### config.mk
export PLATFORM = asap7
export DESIGN_NAME = design_selector
export DESIGN_NICKNAME = d
export VERILOG_FILES = /design/src/rtl/design_selector.sv
export SDC_FILE = /design/constraint.sdc
export NUM_CORES = 1
export LEC_CHECK = 0
export BUFFER_PORTS_ARGS = -buffer_cell BUFx2_ASAP7_75t_R
export CORE_AREA = 1 1 24.3 24.5
export CORNER = TC
export DETAILED_ROUTE_END_ITERATION = 16
export DIE_AREA = 0 0 25.3 25.5
export PLACE_DENSITY_LB_ADDON = 0.25
export SYNTH_ARGS = -nofsm -noshare
export SYNTH_HDL_FRONTEND = slang
export SYNTH_SLANG_ARGS = --single-unit
### constraint.sdc
# times in ps, capacitances in fF
create_clock -name wb_clk_i -period 470 [get_ports wb_clk_i]
set_input_delay 23.5 -clock wb_clk_i [delete_from_list [all_inputs] [get_ports wb_clk_i]]
set_output_delay 23.5 -clock wb_clk_i [all_outputs]
set_load 1 [all_outputs]
### src/rtl/design_selector.sv
// Wishbone-controlled selector that owns each hosted design's reset and muxes the selected design onto the shared IO pads.
// Optional build macro DESIGN_SELECTOR_AUTOBOOT_EN: start design 0 automatically after reset release.
module design_selector #(
  parameter int          NUM_DESIGNS = 8,
  parameter int          IO_WIDTH    = 33,
  parameter int          SETTINGS_W  = 32,
  parameter int          HOLD_CYCLES = 16,
  parameter logic [31:0] BASE_ADDR   = 32'h3000_0000
) (
  input  logic                            wb_clk_i,
  input  logic                            rst_n,
  input  logic                            wbs_cyc_i,
  input  logic                            wbs_stb_i,
  input  logic                            wbs_we_i,
  input  logic [3:0]                      wbs_sel_i,
  input  logic [31:0]                     wbs_adr_i,
  input  logic [31:0]                     wbs_dat_i,
  output logic                            wbs_ack_o,
  output logic [31:0]                     wbs_dat_o,
  input  logic [NUM_DESIGNS*IO_WIDTH-1:0] design_do,
  input  logic [NUM_DESIGNS*IO_WIDTH-1:0] design_oeb,
  output logic [NUM_DESIGNS-1:0]          design_rst_n,
  output logic [IO_WIDTH-1:0]             io_out,
  output logic [IO_WIDTH-1:0]             io_oeb,
  output logic [SETTINGS_W-1:0]           custom_settings,
  output logic                            irq
);

  localparam int                CNT_W    = $clog2(HOLD_CYCLES + 1);
  localparam logic [CNT_W-1:0]  HOLD_END = CNT_W'(HOLD_CYCLES);
  localparam logic [4:0]        NUM_D    = 5'(NUM_DESIGNS);

  typedef enum logic [1:0] {
    S_IDLE = 2'd0,
    S_HOLD = 2'd1,
    S_RUN  = 2'd2
  } state_t;

  state_t                  state_r;
  logic [CNT_W-1:0]        cnt_r;
  logic [3:0]              cur_r;
  logic [3:0]              sel_idx_r;
  logic                    sel_en_r;
  logic                    err_r;
  logic                    done_r;
  logic                    irq_en_r;
  logic [SETTINGS_W-1:0]   settings_r;
  logic [NUM_DESIGNS-1:0]  rst_n_r;
  logic                    ack_r;
  logic [31:0]             dat_o_r;
`ifdef DESIGN_SELECTOR_AUTOBOOT_EN
  logic                    boot_r;
`endif

  logic        accept_s;
  logic        in_win_s;
  logic        wr_s;
  logic        sel_wr_s;
  logic        idx_ok_s;
  logic        sel_ok_s;
  logic        sel_bad_s;
  logic        set_wr_s;
  logic        irq_wr_s;
  logic        enter_run_s;
  logic [3:0]  new_idx_s;
  logic        new_en_s;
  logic [31:0] rd_data_s;

  // Wishbone decode and read-data selection
  always_comb begin
    accept_s    = wbs_cyc_i & wbs_stb_i & ~ack_r;
    in_win_s    = (wbs_adr_i[31:4] == BASE_ADDR[31:4]);
    wr_s        = accept_s & wbs_we_i & in_win_s;
    new_idx_s   = wbs_dat_i[3:0];
    new_en_s    = wbs_dat_i[8];
    sel_wr_s    = wr_s & (wbs_adr_i[3:0] == 4'h0);
    idx_ok_s    = ({1'b0, new_idx_s} < NUM_D);
    sel_ok_s    = sel_wr_s & idx_ok_s;
    sel_bad_s   = sel_wr_s & ~idx_ok_s;
    set_wr_s    = wr_s & (wbs_adr_i[3:0] == 4'h4);
    irq_wr_s    = wr_s & (wbs_adr_i[3:0] == 4'hC);
    enter_run_s = (state_r == S_HOLD) & ~sel_ok_s & (cnt_r == HOLD_END);
    rd_data_s   = 32'd0;
    if (in_win_s) begin
      case (wbs_adr_i[3:0])
        4'h0:    rd_data_s = {23'd0, sel_en_r, 4'd0, sel_idx_r};
        4'h4:    rd_data_s = 32'(settings_r);
        4'h8:    rd_data_s = {22'd0, err_r, done_r, cur_r, 2'b00, state_r};
        4'hC:    rd_data_s = {31'd0, irq_en_r};
        default: rd_data_s = 32'd0;
      endcase
    end else begin
      rd_data_s = 32'd0;
    end
  end

  // Single-cycle ack with registered read data; ack blocks re-acceptance for one cycle
  always_ff @(posedge wb_clk_i or negedge rst_n) begin
    if (!rst_n) begin
      ack_r   <= 1'b0;
      dat_o_r <= 32'd0;
    end else begin
      ack_r   <= accept_s;
      dat_o_r <= accept_s ? rd_data_s : 32'd0;
    end
  end

  // Settings word, byte-masked, plus interrupt enable and the done flag (set beats clear)
  always_ff @(posedge wb_clk_i or negedge rst_n) begin
    if (!rst_n) begin
      settings_r <= {SETTINGS_W{1'b0}};
      irq_en_r   <= 1'b0;
      done_r     <= 1'b0;
    end else begin
      for (int i = 0; i < SETTINGS_W; i++) begin
        if (set_wr_s && wbs_sel_i[i/8]) begin
          settings_r[i] <= wbs_dat_i[i];
        end
      end
      if (irq_wr_s) begin
        irq_en_r <= wbs_dat_i[0];
      end
      if (enter_run_s) begin
        done_r <= 1'b1;
      end else if (irq_wr_s && wbs_dat_i[16]) begin
        done_r <= 1'b0;
      end
    end
  end

  // Switch sequencer: hold every design in reset, then release only the selected one
  always_ff @(posedge wb_clk_i or negedge rst_n) begin
    if (!rst_n) begin
      state_r   <= S_IDLE;
      cnt_r     <= {CNT_W{1'b0}};
      cur_r     <= 4'd0;
      sel_idx_r <= 4'd0;
      sel_en_r  <= 1'b0;
      err_r     <= 1'b0;
      rst_n_r   <= {NUM_DESIGNS{1'b0}};
`ifdef DESIGN_SELECTOR_AUTOBOOT_EN
      boot_r    <= 1'b1;
`endif
    end else begin
`ifdef DESIGN_SELECTOR_AUTOBOOT_EN
      boot_r <= 1'b0;
`endif
      if (sel_bad_s) begin
        err_r <= 1'b1;
      end else if (sel_ok_s) begin
        err_r <= 1'b0;
      end
      if (sel_ok_s) begin
        sel_idx_r <= new_idx_s;
        sel_en_r  <= new_en_s;
      end
      case (state_r)
        S_IDLE: begin
          if (sel_ok_s && new_en_s) begin
            state_r <= S_HOLD;
            cnt_r   <= {CNT_W{1'b0}};
            cur_r   <= new_idx_s;
`ifdef DESIGN_SELECTOR_AUTOBOOT_EN
          end else if (boot_r && !sel_ok_s) begin
            state_r   <= S_HOLD;
            cnt_r     <= {CNT_W{1'b0}};
            cur_r     <= 4'd0;
            sel_idx_r <= 4'd0;
            sel_en_r  <= 1'b1;
`endif
          end
        end
        S_HOLD: begin
          if (sel_ok_s) begin
            if (new_en_s) begin
              cur_r <= new_idx_s;
              cnt_r <= {CNT_W{1'b0}};
            end else begin
              state_r <= S_IDLE;
            end
          end else if (cnt_r == HOLD_END) begin
            state_r <= S_RUN;
            rst_n_r <= {{(NUM_DESIGNS-1){1'b0}}, 1'b1} << cur_r;
          end else begin
            cnt_r <= cnt_r + CNT_W'(1);
          end
        end
        S_RUN: begin
          if (sel_ok_s) begin
            if (!new_en_s) begin
              state_r <= S_IDLE;
              rst_n_r <= {NUM_DESIGNS{1'b0}};
            end else if (new_idx_s != cur_r) begin
              state_r <= S_HOLD;
              cnt_r   <= {CNT_W{1'b0}};
              cur_r   <= new_idx_s;
              rst_n_r <= {NUM_DESIGNS{1'b0}};
            end
          end
        end
        default: begin
          state_r <= S_IDLE;
          rst_n_r <= {NUM_DESIGNS{1'b0}};
        end
      endcase
    end
  end

  // Pad routing follows the registered state, so pads stay tri-stated until the design is released
  always_comb begin
    if (state_r == S_RUN) begin
      io_out = design_do[int'(cur_r)*IO_WIDTH +: IO_WIDTH];
      io_oeb = design_oeb[int'(cur_r)*IO_WIDTH +: IO_WIDTH];
    end else begin
      io_out = {IO_WIDTH{1'b0}};
      io_oeb = {IO_WIDTH{1'b1}};
    end
  end

  assign wbs_ack_o       = ack_r;
  assign wbs_dat_o       = dat_o_r;
  assign design_rst_n    = rst_n_r;
  assign custom_settings = settings_r;
  assign irq             = done_r & irq_en_r;

endmodule
* After elaboration in Yosys (flattened, before gate mapping)
Index checks and enable logic that the tools add are counted. W data, S select, Z words.
Word-level totals: flip-flop bits (word level) 92, bits in latches 0, RAM bits 0, bits in read-only memories 0, input bits 601, output and inout port bits 140, word-level logic and storage cells 111, memories kept 0
Cells by class: add/subtract/negate cells 1, multiply operators 1, div/mod/pow operators 0, magnitude comparators 1, equality and inequality tests 21, shift-type cells 3, muxes and demuxes 38, bitwise gates (word level) 16, reductions and logical operators 15
Operators with widths (number):
- $shiftx A264 B11 Y33 | 1
- $shiftx A264 B32 Y33 | 1
- $pmux W32 S4 | 1
- $mux W33 | 2
- $mux W32 | 2
- $mux W8 | 5
- $mux W5 | 7
- $eq A28 B26 Y1 const B | 1
- $mux W4 | 6
- $pmux W8 S3 | 1
- $pmux W5 S3 | 1
- $mux W2 | 7
- $ne A2 B2 Y1 const B | 7
- $reduce_and A7 Y1 | 2
- $and A1 B1 Y1 | 12
- $ne A3 B3 Y1 const B | 4
- $pmux W4 S3 | 1
- $mul A4 B6 Y10 const B | 1
- $reduce_and A5 Y1 | 2
- $eq A4 B4 Y1 const B | 2
- $shl A1 B4 Y8 const A | 1
- $logic_and A1 B1 Y1 | 6
- $pmux W2 S3 | 1
- $add A5 B1 Y5 const B | 1
- other kinds (14) | 21

* Longest topological paths before layout
Gate-level depths: netlist of run 1.
depth after elaboration 10, gate-level depth with buffers 9, gate-level depth less buffers 7

* Worst setup path before layout of run 1
OpenSTA, ideal clock, no wires.
kind reg-to-reg, start point register ack_r, in the netlist wbs_ack_o, end point register rst_n_r[2], in the netlist design_rst_n[2], setup time 26.9 ps, arrival time 321.6 ps, required time 443.1 ps, slack 121.5 ps, stages on the path, launching flop included 10, buffers on the path 2, clock period less this slack 348.5 ps, cells stage by stage DFFASRHQNx1 -> NAND3x1 -> OR5x1 -> OR4x1 -> OR2x2 -> BUFx6f -> AO21x1 -> BUFx6f -> OR5x1 -> OAI21x1
Between the ends: longest elaborated chain between the ends 8, elaborated cells between the ends (all ways) 9, classes of those cells eq/ne: 2; bitwise: 6; reduce/logical: 1
Ends and longest elaborated chain:
- from (decl) | line 49 | logic ack_r;
- from (signal assigned) | line 103 | ack_r <= accept_s;
- $not A1 Y1 * | line 71 | accept_s = wbs_cyc_i & wbs_stb_i & ~ack_r;
- $and A1 B1 Y1 * | line 71
- $and A1 B1 Y1 * (2 in series) | line 73 | wr_s = accept_s & wbs_we_i & in_win_s;
- $and A1 B1 Y1 * | line 76 | sel_wr_s = wr_s & (wbs_adr_i[3:0] == 4'h0);
- $and A1 B1 Y1 * | line 78 | sel_ok_s = sel_wr_s & idx_ok_s;
- $ne A2 B2 Y1 (no line)
- $reduce_and A5 Y1 (no line) *
- to (signal assigned) | line 140 | rst_n_r <= {NUM_DESIGNS{1'b0}};
- to (signal assigned) | line 183 | rst_n_r <= {{(NUM_DESIGNS-1){1'b0}}, 1'b1} << cur_r;
- to (signal assigned) | line 192 | rst_n_r <= {NUM_DESIGNS{1'b0}};
- to (decl) | line 48 | logic [NUM_DESIGNS-1:0] rst_n_r;
Every way passes the cells marked *; elsewhere a longest branch is shown, timed or not. A chain may end at the register's enable or synchronous reset.

* Worst setup path in the final report of run 1
start point register cur_r[0], end point output port io_oeb[32]
Between the ends: longest elaborated chain between the ends 3
Ends and longest elaborated chain:
- from (decl) | line 41 | logic [3:0] cur_r;
- from (signal assigned) | line 162 | cur_r <= new_idx_s;
- from (signal assigned) | line 176 | cur_r <= new_idx_s;
- from (signal assigned) | line 196 | cur_r <= new_idx_s;
- $mul A4 B6 Y10 | line 213 | io_oeb = design_oeb[int'(cur_r)*IO_WIDTH +: IO_WIDTH];
- $shiftx A264 B11 Y33 | line 213
- $mux W33 | line 211 | if (state_r == S_RUN) begin
- to (decl) | line 24 | output logic [IO_WIDTH-1:0] io_oeb,
Every way passes these cells.

==> flow_summary_export.csv, run 1 <==
group,metric,value,unit
route,wl_m2,2300,um
finish,fillCellCount,3020,
route,drt_iter0_drc,256,
route,wl_m3,3240,um
min_path,whs_path_depth,3,
floorplan,initial_utilization,28.4,%
setup_path,r2r_slack,90,ps
yosys,synth.avg_cell_area,0.107,sq um
route,wl,7450,um
route,vias_per_cell,7.16,
clocking,cts_tree,"done",
timing,setup_tns,0,ps
setup_path,endpoint_kind,"primary output",
route,drtPass1Iterations,4,
placement,port_buffers,740,
yosys,synth_top_area_share,22.7,%
timing,drv_slew,0,
power,leakage,211,nW
floorplan,die_area,645,sq um
power,p_per_area,2320,mW/mm^2
clocking,clkTransAtPathRegs,20,ps
yosys,synthArstFlopShare,100,%
setup_path,cp_data_required_time,447,ps
clocking,insertion_delay,58,ps
timing,setup_ws,11.2,ps
route,ant_nets,0,
yosys,syn_inst,1438,
finish,nets,2816,
route,route.detailed.drc,0,
power,peakVddDrop,1540,uV
setup_path,worstPathCellList,"BUFx6f > OR2x2 > OA211x2 > AO21x1 > AO21x1 > BUFx2",
timing,rsz0062_at_grt,"no",
min_path,hold_path.class,"in -> reg",
min_path,hold_end,"custom_settings[27]$_DFFE_PN0P_",
setup_path,rr_startpoint,"wbs_ack_o$_DFF_PN0_",
route,routedWlPerCell,3.11,um
power,total_power,0.499,mW
timing,slew_headroom,6.54,%
timing,skew,4.21,ps
timing,setup_violations,0,
clocking,clock_sinks,92,
setup_path,startpoint_type,"flip-flop",
placement,pre_cts_ws,74.3,ps
setup_path,critPathArrivalTime,435,ps
finish,diodes,0,
finish,area_growth,40.2,%
placement,dp_cells,2338,
timing,clock.fmax,2180,MHz
timing,period_minus_slack,459,ps
finish,register_area,34.9,sq um
placement,place_hpwl,6090,um
route,wl_m4,1030,um
global_route,grt_max_degree,98,
global_route,grt.total_usage,13.4,%
global_route,grt_pass1_vias,16400,
floorplan,row_count,86,
yosys,synth_flop_cell,"DFFASRHQNx1",
yosys,synth_area,153,sq um
setup_path,path_class,"reg -> out",
finish,finalNonFillerCells,2392,
yosys,yosysWarningCount,1,
placement,gp_congestion,0.672,
setup_path,critPathMaxStageDelay,81,ps
timing,period_share,97.6,%
finish,most-common-layout-cells,"BUFx2, AO21x1, AND2x2, OR2x2, OA21x2",
yosys,ys_seq_elements,92,
setup_path,critical_path.max_fanout,97,
clocking,cts_max_level,3,
clocking,cts_buffers,9,
floorplan,io_pins,741,
run_status,status,"complete, no violations",
floorplan,core-area,540,sq um
setup_path,critPathSlowestCell,"DFFASRHQNx1",
global_route,grt_pass1_wl,10400,um
yosys,ys_types,26,
yosys,yosysSeqAreaShare,22.7,%
timing,worstMarginPinSlew,299,ps
clocking,clock_path_buffers,2,
global_route,overflow,0,
finish,layout_commonest_cell,"BUFx2",
yosys,ys_top_cells_by_area,"DFFASRHQNx1, AO21x1, AND2x2",
min_path,hp-start,"wbs_dat_i[27]",
timing,hold_viol_final,0,
yosys,yosys.area.top_type,"DFFASRHQNx1",
finish,multi_input_area,105,sq um
setup_path,rr_worst_depth,8,
route,vias,17100,
setup_path,crit_path_frequent_cell,"AO21x1",
run,cap_viol_max_count,0,
setup_path,r2r-end,"custom_settings[23]$_DFFE_PN0P_",
floorplan,die_w,25.3,um
finish,drive_gt1_share,65.8,%
floorplan,die_h,25.5,um
clocking,cts_root_buf,"BUFx8",
==> cell type report <==
type | count | share of cell area, %
Clock buffer | 12 | 0.976
Tap cell | 172 | 2.33
Multi-Input combinational cell | 1120 | 48.7
Sequential cell | 92 | 16.2
Timing Repair Buffer | 805 | 27.8
Clock inverter | 4 | 0.176
Tie cell | 92 | 1.87
Inverter | 95 | 1.97
==> metrics by stage <==
step / cell area (sq um) / hold WS [ps] / utilization, %
finish: 215 / 4.26 / 39.8
global route: 215 / 1.25 / 39.8
CTS: 215 / 3.65 / 39.8
detailed placement: 210 / 50.9 / 38.8
global placement: 210 / 50.8 / 38.8
floorplan: 157 / 2.34 / -
==> flip-flops by register name, summed over array words and instances (netlist names) <==
register and count:
cur_r 4, design_rst_n 8, done_r 1, sel_idx_r 4
err_r 1, wbs_ack_o 1, cnt_r 5, state_r 2
sel_en_r 1, custom_settings 32, irq_en_r 1, wbs_dat_o 32
==> what timing repair did <==
item,in CTS,in global routing
endpoints found under the hold margin,45,0
setup endpoints to repair,0,12
hold buffers,37,0
setup buffers,0,1
gates resized for setup,0,0
==> critical path: cells and delay by family (launching register included) <==
| kind | cells | cell delay (ps) |
|---|---|---|
| compound gates | 3 | 90 |
| buf+inv | 2 | 61 |
| flops | 1 | 81 |
| simple gates | 1 | 55 |
==> how the worst max path moves through the flow <==
| stage | start | endpoint | slack (ps) | depth (start not counted) |
|---|---|---|---|---|
| finish | cur_r[0]$_DFFE_PN0P_ | io_oeb[32] | 11 | 6 |
| global route | cur_r[0]$_DFFE_PN0P_ | io_oeb[32] | 8 | 6 |
| CTS | cur_r[1]$_DFFE_PN0P_ | io_oeb[32] | 7 | 9 |
| floorplan | wbs_ack_o$_DFF_PN0_ | design_rst_n[2]$_DFFE_PN0P_ | 121 | 9 |
| detailed placement | cur_r[1]$_DFFE_PN0P_ | io_oeb[32] | 74 | 9 |
| global placement | cur_r[1]$_DFFE_PN0P_ | io_oeb[32] | 77 | 9 |
==> power breakdown <==
part / switching, mW / leakage (nW) / internal (mW) / total, mW
registers: 0.000112 / 14.2 / 0.139 / 0.140
logic: 0.0628 / 194 / 0.118 / 0.181
clock network: 0.0873 / 3.33 / 0.0911 / 0.178
total: 0.150 / 211 / 0.348 / 0.499
==> layer usage <==
layer  part of all wire (%)  global-route usage [%]  up-vias
M7                        0                       0        -
M6                     0.30                   0.397        6
M5                       12                    8.54        6
M4                       14                    7.48      482
M3                       44                    25.4     1448
M2                       31                    24.5     8815
M1                        -                       -     6362
==> Yosys cell counts, drive strengths merged, types with 2 or more instances <==
library cell,n
OR2,138
BUF,130
OA211,101
AND4,2
OR5,14
OR3,5
OA22,8
AO32,2
OA21,111
INV,95
AND2,271
NOR2,39
AND3,4
AO21,372
XOR2,4
OR4,13
OAI21,11
NAND2,21
DFFASRHQN,92
==> cell families (layout without fill, tap and decap cells) <==
family	Yosys count	in the layout	share of synthesized area, %
AOI/OAI and AO/OA	608	608	38.4
xor gates and xnor gates	4	4	0.418
buffers and inverters	225	916	8.98
DFF	92	92	22.7
other	1	92	0.0285
and+or+nand+nor	508	508	29.5
No activity file was read; power rests on OpenSTA's default activity.
==> inputs of run 2 (changes only) <==
--- a/config.mk
+++ b/config.mk
@@ -10,6 +10,8 @@
 export CORNER = TC
 export DETAILED_ROUTE_END_ITERATION = 16
 export DIE_AREA = 0 0 25.3 25.5
+export GPL_TIMING_DRIVEN = 0
+export HOLD_SLACK_MARGIN = 15.0
 export PLACE_DENSITY_LB_ADDON = 0.25
 export SYNTH_ARGS = -nofsm -noshare
 export SYNTH_HDL_FRONTEND = slang
==> flow_summary_export.csv, run 2 (synthesis gave the netlist of run 1 again) <==
group,metric,value,unit
run_status,status,"complete, no violations",
setup_path,critical_path.max_fanout,10,
timing,period_share,96.5,%
setup_path,cp_data_required_time,447,ps
finish,multi_input_area,105,sq um
power,peakVddDrop,1680,uV
floorplan,die_w,25.3,um
setup_path,r2r_slack,68,ps
global_route,grt_pass1_wl,11000,um
global_route,grt_pass1_vias,17200,
setup_path,startpoint_type,"flip-flop",
setup_path,critPathTopFamily,"buffers and inverters",
route,drtPass1Iterations,4,
power,leakage,228,nW
global_route,grt.total_usage,14.3,%
run,cap_viol_max_count,0,
clocking,cts_root_buf,"BUFx8",
finish,area_growth,47.8,%
floorplan,initial_utilization,28.4,%
timing,hold_viol_final,0,
floorplan,row_count,86,
route,ant_nets,0,
clocking,cts_tree,"done",
clocking,clock_path_buffers,2,
timing,drv_slew,0,
finish,drive_gt1_share,67.9,%
timing,skew,4.08,ps
power,total_power,0.510,mW
global_route,overflow,0,
timing,worstMarginPinSlew,89.3,ps
floorplan,core-area,540,sq um
route,vias,18200,
placement,place_hpwl,6880,um
timing,period_minus_slack,454,ps
setup_path,cp_num_buf_inv,5,
setup_path,endpoint_kind,"primary output",
setup_path,rr_startpoint,"wbs_ack_o$_DFF_PN0_",
clocking,clkTransAtPathRegs,20,ps
placement,port_buffers,735,
setup_path,r2r-end,"custom_settings[28]$_DFFE_PN0P_",
finish,layout_commonest_cell,"BUFx2",
min_path,hold_end,"custom_settings[31]$_DFFE_PN0P_",
finish,nets,2974,
timing,clock.fmax,2200,MHz
setup_path,critPathArrivalTime,430,ps
setup_path,crit_path_frequent_cell,"BUFx2",
finish,final_util,41.9,%
placement,gp_congestion,0.657,
min_path,hold_path.class,"in -> reg",
finish,register_area,34.9,sq um
setup_path,critPathMaxStageDelay,71,ps
finish,diodes,0,
floorplan,die_h,25.5,um
floorplan,io_pins,741,
timing,slew_headroom,72.1,%
power,p_per_area,2250,mW/mm^2
route,wl,8020,um
timing,setup_tns,0,ps
clocking,cts_max_level,3,
route,routedWlPerCell,3.15,um
global_route,grt_max_degree,40,
clocking,insertion_delay,58,ps
setup_path,path_class,"reg -> out",
setup_path,worstPathCellList,"BUFx3 > BUFx2 > BUFx3 > BUFx2 > AND2x2 > AO21x1 > OA211x2 > OA21x2 > BUFx2",
finish,fillCellCount,2985,
route,route.detailed.drc,0,
setup_path,rr_worst_depth,9,
route,drt_iter0_drc,363,
clocking,cts_buffers,9,
min_path,whs_path_depth,3,
route,vias_per_cell,7.13,
finish,most-common-layout-cells,"BUFx2, AO21x1, AND2x2, OR2x2, OA21x2",
timing,rsz0062_at_grt,"no",
floorplan,die_area,645,sq um
clocking,clock_sinks,92,
min_path,hp-start,"wbs_sel_i[3]",
setup_path,critPathSlowestCell,"DFFASRHQNx1",
timing,setup_violations,0,
## run 2: repair_timing
item | CTS | global route
hold buffers | 94 | 1
resized for setup | 2 | 1
endpoints found under the setup margin | 28 | 7
setup buffers | 1 | 0
endpoints found under the hold margin | 137 | 1
## run 2: worst max-delay path by stage
| stage | startpoint | to | slack [ps] | cells after the start |
|---|---|---|---|---|
| floorplan | wbs_ack_o$_DFF_PN0_ | design_rst_n[2]$_DFFE_PN0P_ | 121 | 9 |
| global placement | cur_r[1]$_DFFE_PN0P_ | io_out[21] | 51 | 9 |
| detailed placement | cur_r[1]$_DFFE_PN0P_ | io_out[21] | 50 | 9 |
| CTS | cur_r[1]$_DFFE_PN0P_ | io_out[24] | 8 | 9 |
| global route | cur_r[1]$_DFFE_PN0P_ | io_out[21] | 2 | 9 |
| finish | cur_r[1]$_DFFE_PN0P_ | io_out[21] | 16 | 9 |
## run 2: worst reg2reg max path: cells and delay by family, from the launching register on
kind | cells | stage delay [ps]
and+or+nand+nor | 5 | 191
buffers and inverters | 2 | 77
DFF | 1 | 64
AOI/OAI and AO/OA | 2 | 52
## run 2: per-stage QoR
step,instance area [sq um],worst slack [ps],hold slack [ps],cells
2_1_floorplan,157,121,2.34,1529
5_1_grt,227,2.00,15.1,2550
3_3_place_gp,216,51.0,50.8,2436
6_report,227,16.3,17.5,2550
3_5_place_dp,217,50.2,29.5,2438
4_1_cts,227,8.07,15.0,2549
## run 2: metal layers
metal	share of wire, %	global-route usage, %	wire length, um	up-vias
M6	0	0	0	0
M4	14	7.85	1160	496
M7	0	0	0	-
M1	-	-	-	6678
M5	9.5	7.65	764	0
M3	44	27.9	3550	1698
M2	32	27.2	2540	9304
## run 2: cell type report
class	instances	area share, %
multi-input cells	1120	46.2
plain buffers	130	4.27
repair buffers	833	27.1
well taps	172	2.21
clock buffers	10	0.785
flip-flops and latches	92	15.4
clock inverters	6	0.470
inverters	95	1.83
tie cells	92	1.78
## run 2: power breakdown
part / internal (mW) / leakage, nW / total, mW / switching, mW
clock: 0.0828 / 3.28 / 0.179 / 0.0964
combinational: 0.124 / 210 / 0.191 / 0.0671
sequential: 0.139 / 14.2 / 0.139 / 0.000108
==> inputs of run 3 (changes only) <==
--- a/config.mk
+++ b/config.mk
@@ -10,7 +10,6 @@
 export CORNER = TC
 export DETAILED_ROUTE_END_ITERATION = 16
 export DIE_AREA = 0 0 25.3 25.5
-export GPL_TIMING_DRIVEN = 0
 export HOLD_SLACK_MARGIN = 15.0
 export PLACE_DENSITY_LB_ADDON = 0.25
 export SYNTH_ARGS = -nofsm -noshare
==> flow_summary_export.csv, run 3 (synthesis gave the netlist of run 1 again) <==
group,metric,value,unit
setup_path,critPathSlowestCell,"DFFASRHQNx1",
floorplan,die_area,645,sq um
timing,hold_viol_final,0,
timing,worstMarginPinSlew,300,ps
global_route,grt.total_usage,13.4,%
setup_path,crit_path_frequent_cell,"AO21x1",
timing,drv_slew,0,
setup_path,worstPathCellList,"BUFx6f > OR2x2 > OA211x2 > AO21x1 > AO21x1 > BUFx2",
route,wl_m3,3270,um
floorplan,row_count,86,
clocking,clock_path_buffers,2,
clocking,ctsResizeCount,0,
setup_path,critPathMaxStageDelay,81,ps
placement,dp_cells,2338,
finish,nets,2864,
setup_path,cp_num_buf_inv,2,
global_route,grt_max_degree,98,
clocking,cts_buffers,9,
route,wl,7500,um
timing,period_share,97.6,%
placement,port_buffers,740,
clocking,cts_max_level,3,
floorplan,die_w,25.3,um
timing,rsz0062_at_grt,"no",
global_route,overflow,0,
timing,setup_violations,0,
clocking,clkTransAtPathRegs,21,ps
timing,clock.fmax,2180,MHz
global_route,grt_pass1_vias,16600,
route,routedWlPerCell,3.07,um
setup_path,endpoint_kind,"primary output",
finish,area_growth,42.5,%
setup_path,path_class,"reg -> out",
finish,layout_commonest_cell,"BUFx2",
placement,gp_congestion,0.672,
setup_path,cp_data_required_time,447,ps
route,vias,17500,
route,route.detailed.drc,0,
route,vias_per_cell,7.18,
setup_path,critical_path.max_fanout,97,
global_route,grt_pass1_wl,10400,um
route,drtPass1Iterations,4,
finish,drive_gt1_share,66.5,%
timing,setup_tns,0,ps
power,leakage,215,nW
run,cap_viol_max_count,0,
floorplan,core-area,540,sq um
clocking,insertion_delay,58,ps
route,wl_m2,2320,um
timing,period_minus_slack,458,ps
setup_path,critPathTopFamily,"compound AO/OA/AOI/OAI gates",
timing,skew,4.35,ps
route,drt_iter0_drc,298,
min_path,hold_path.class,"in -> reg",
power,p_per_area,2310,mW/mm^2
floorplan,io_pins,741,
finish,diodes,0,
placement,place_hpwl,6090,um
clocking,cts_tree,"done",
floorplan,die_h,25.5,um
route,ant_nets,0,
finish,finalNonFillerCells,2440,
setup_path,critPathArrivalTime,435,ps
floorplan,initial_utilization,28.4,%
setup_path,startpoint_type,"flip-flop",
clocking,clock_sinks,92,
route,wl_m4,1020,um
power,peakVddDrop,1550,uV
timing,slew_headroom,6.40,%
clocking,cts_root_buf,"BUFx8",
finish,most-common-layout-cells,"BUFx2, AO21x1, AND2x2, OR2x2, OA21x2",
run_status,status,"complete, no violations",
[run 3: cell type report]
type                       instances  area (sq um)
timing repair buffer             853          63.2
tap                              172          5.02
fill                            3013           322
tie                               92          4.02
clock buffer                      12          2.10
multi-input combinational       1120           105
sequential                        92          34.9
clock inverter                     4         0.379
inverter                          95          4.24
[run 3: metrics by stage]
step	setup slack (ps)	utilization (%)	instance area [sq um]	hold WS [ps]	total power, mW
after global placement	76.6	38.8	210	50.8	0.317
after detailed placement	74.3	38.8	210	50.9	0.317
after CTS	6.61	40.4	218	15.3	0.507
after floorplan	121	-	157	2.34	0.216
final	11.5	40.4	219	17.0	0.505
after global routing	7.40	40.4	219	15.4	0.521
[run 3: routing by layer]
metal	vias up	part of all wire (%)	global-route usage (%)
M1	6458	-	-
M2	9060	31	24.7
M3	1512	44	25.5
M4	487	14	7.47
M5	6	12	8.66
M6	6	0.29	0.397
M7	-	0	0
[run 3: worst register-to-register path: stages (launching register included)]
cell and delay (ps):
DFFASRHQNx1 64, NAND3x1 17, OR5x1 48, OR4x1 47, OR2x2 32, NOR2x1 56
BUFx3 45, AO21x1 22, OA21x2 21, BUFx2 17
[run 3: what timing repair did]
item | 4_1_cts | 5_1_grt
endpoints found under the hold margin | 108 | 4
setup endpoints to repair | 0 | 12
hold buffers | 84 | 1
setup buffers | 0 | 1
[run 3: final timing paths]
kind	startpoint	end	slack (ps)	cells after the start
setup / recovery	cur_r[0]$_DFFE_PN0P_	io_oeb[32]	12	6
hold / removal	wbs_dat_i[0]	cur_r[0]$_DFFE_PN0P_	17	3
setup reg to reg	wbs_ack_o$_DFF_PN0_	custom_settings[27]$_DFFE_PN0P_	83	9
hold reg to reg	custom_settings[21]$_DFFE_PN0P_	wbs_dat_o[21]$_DFF_PN0_	55	1
max in group asynchronous	rst_n	wbs_dat_o[6]$_DFF_PN0_	317	4
min in group asynchronous	rst_n	wbs_dat_o[26]$_DFF_PN0_	28	3
[run 3: where the power goes]
part	leakage [nW]	total, mW	internal (mW)	switching [mW]
Sequential	14.2	0.140	0.139	0.000112
Combinational	198	0.187	0.122	0.0645
Clock	3.33	0.178	0.0911	0.0872
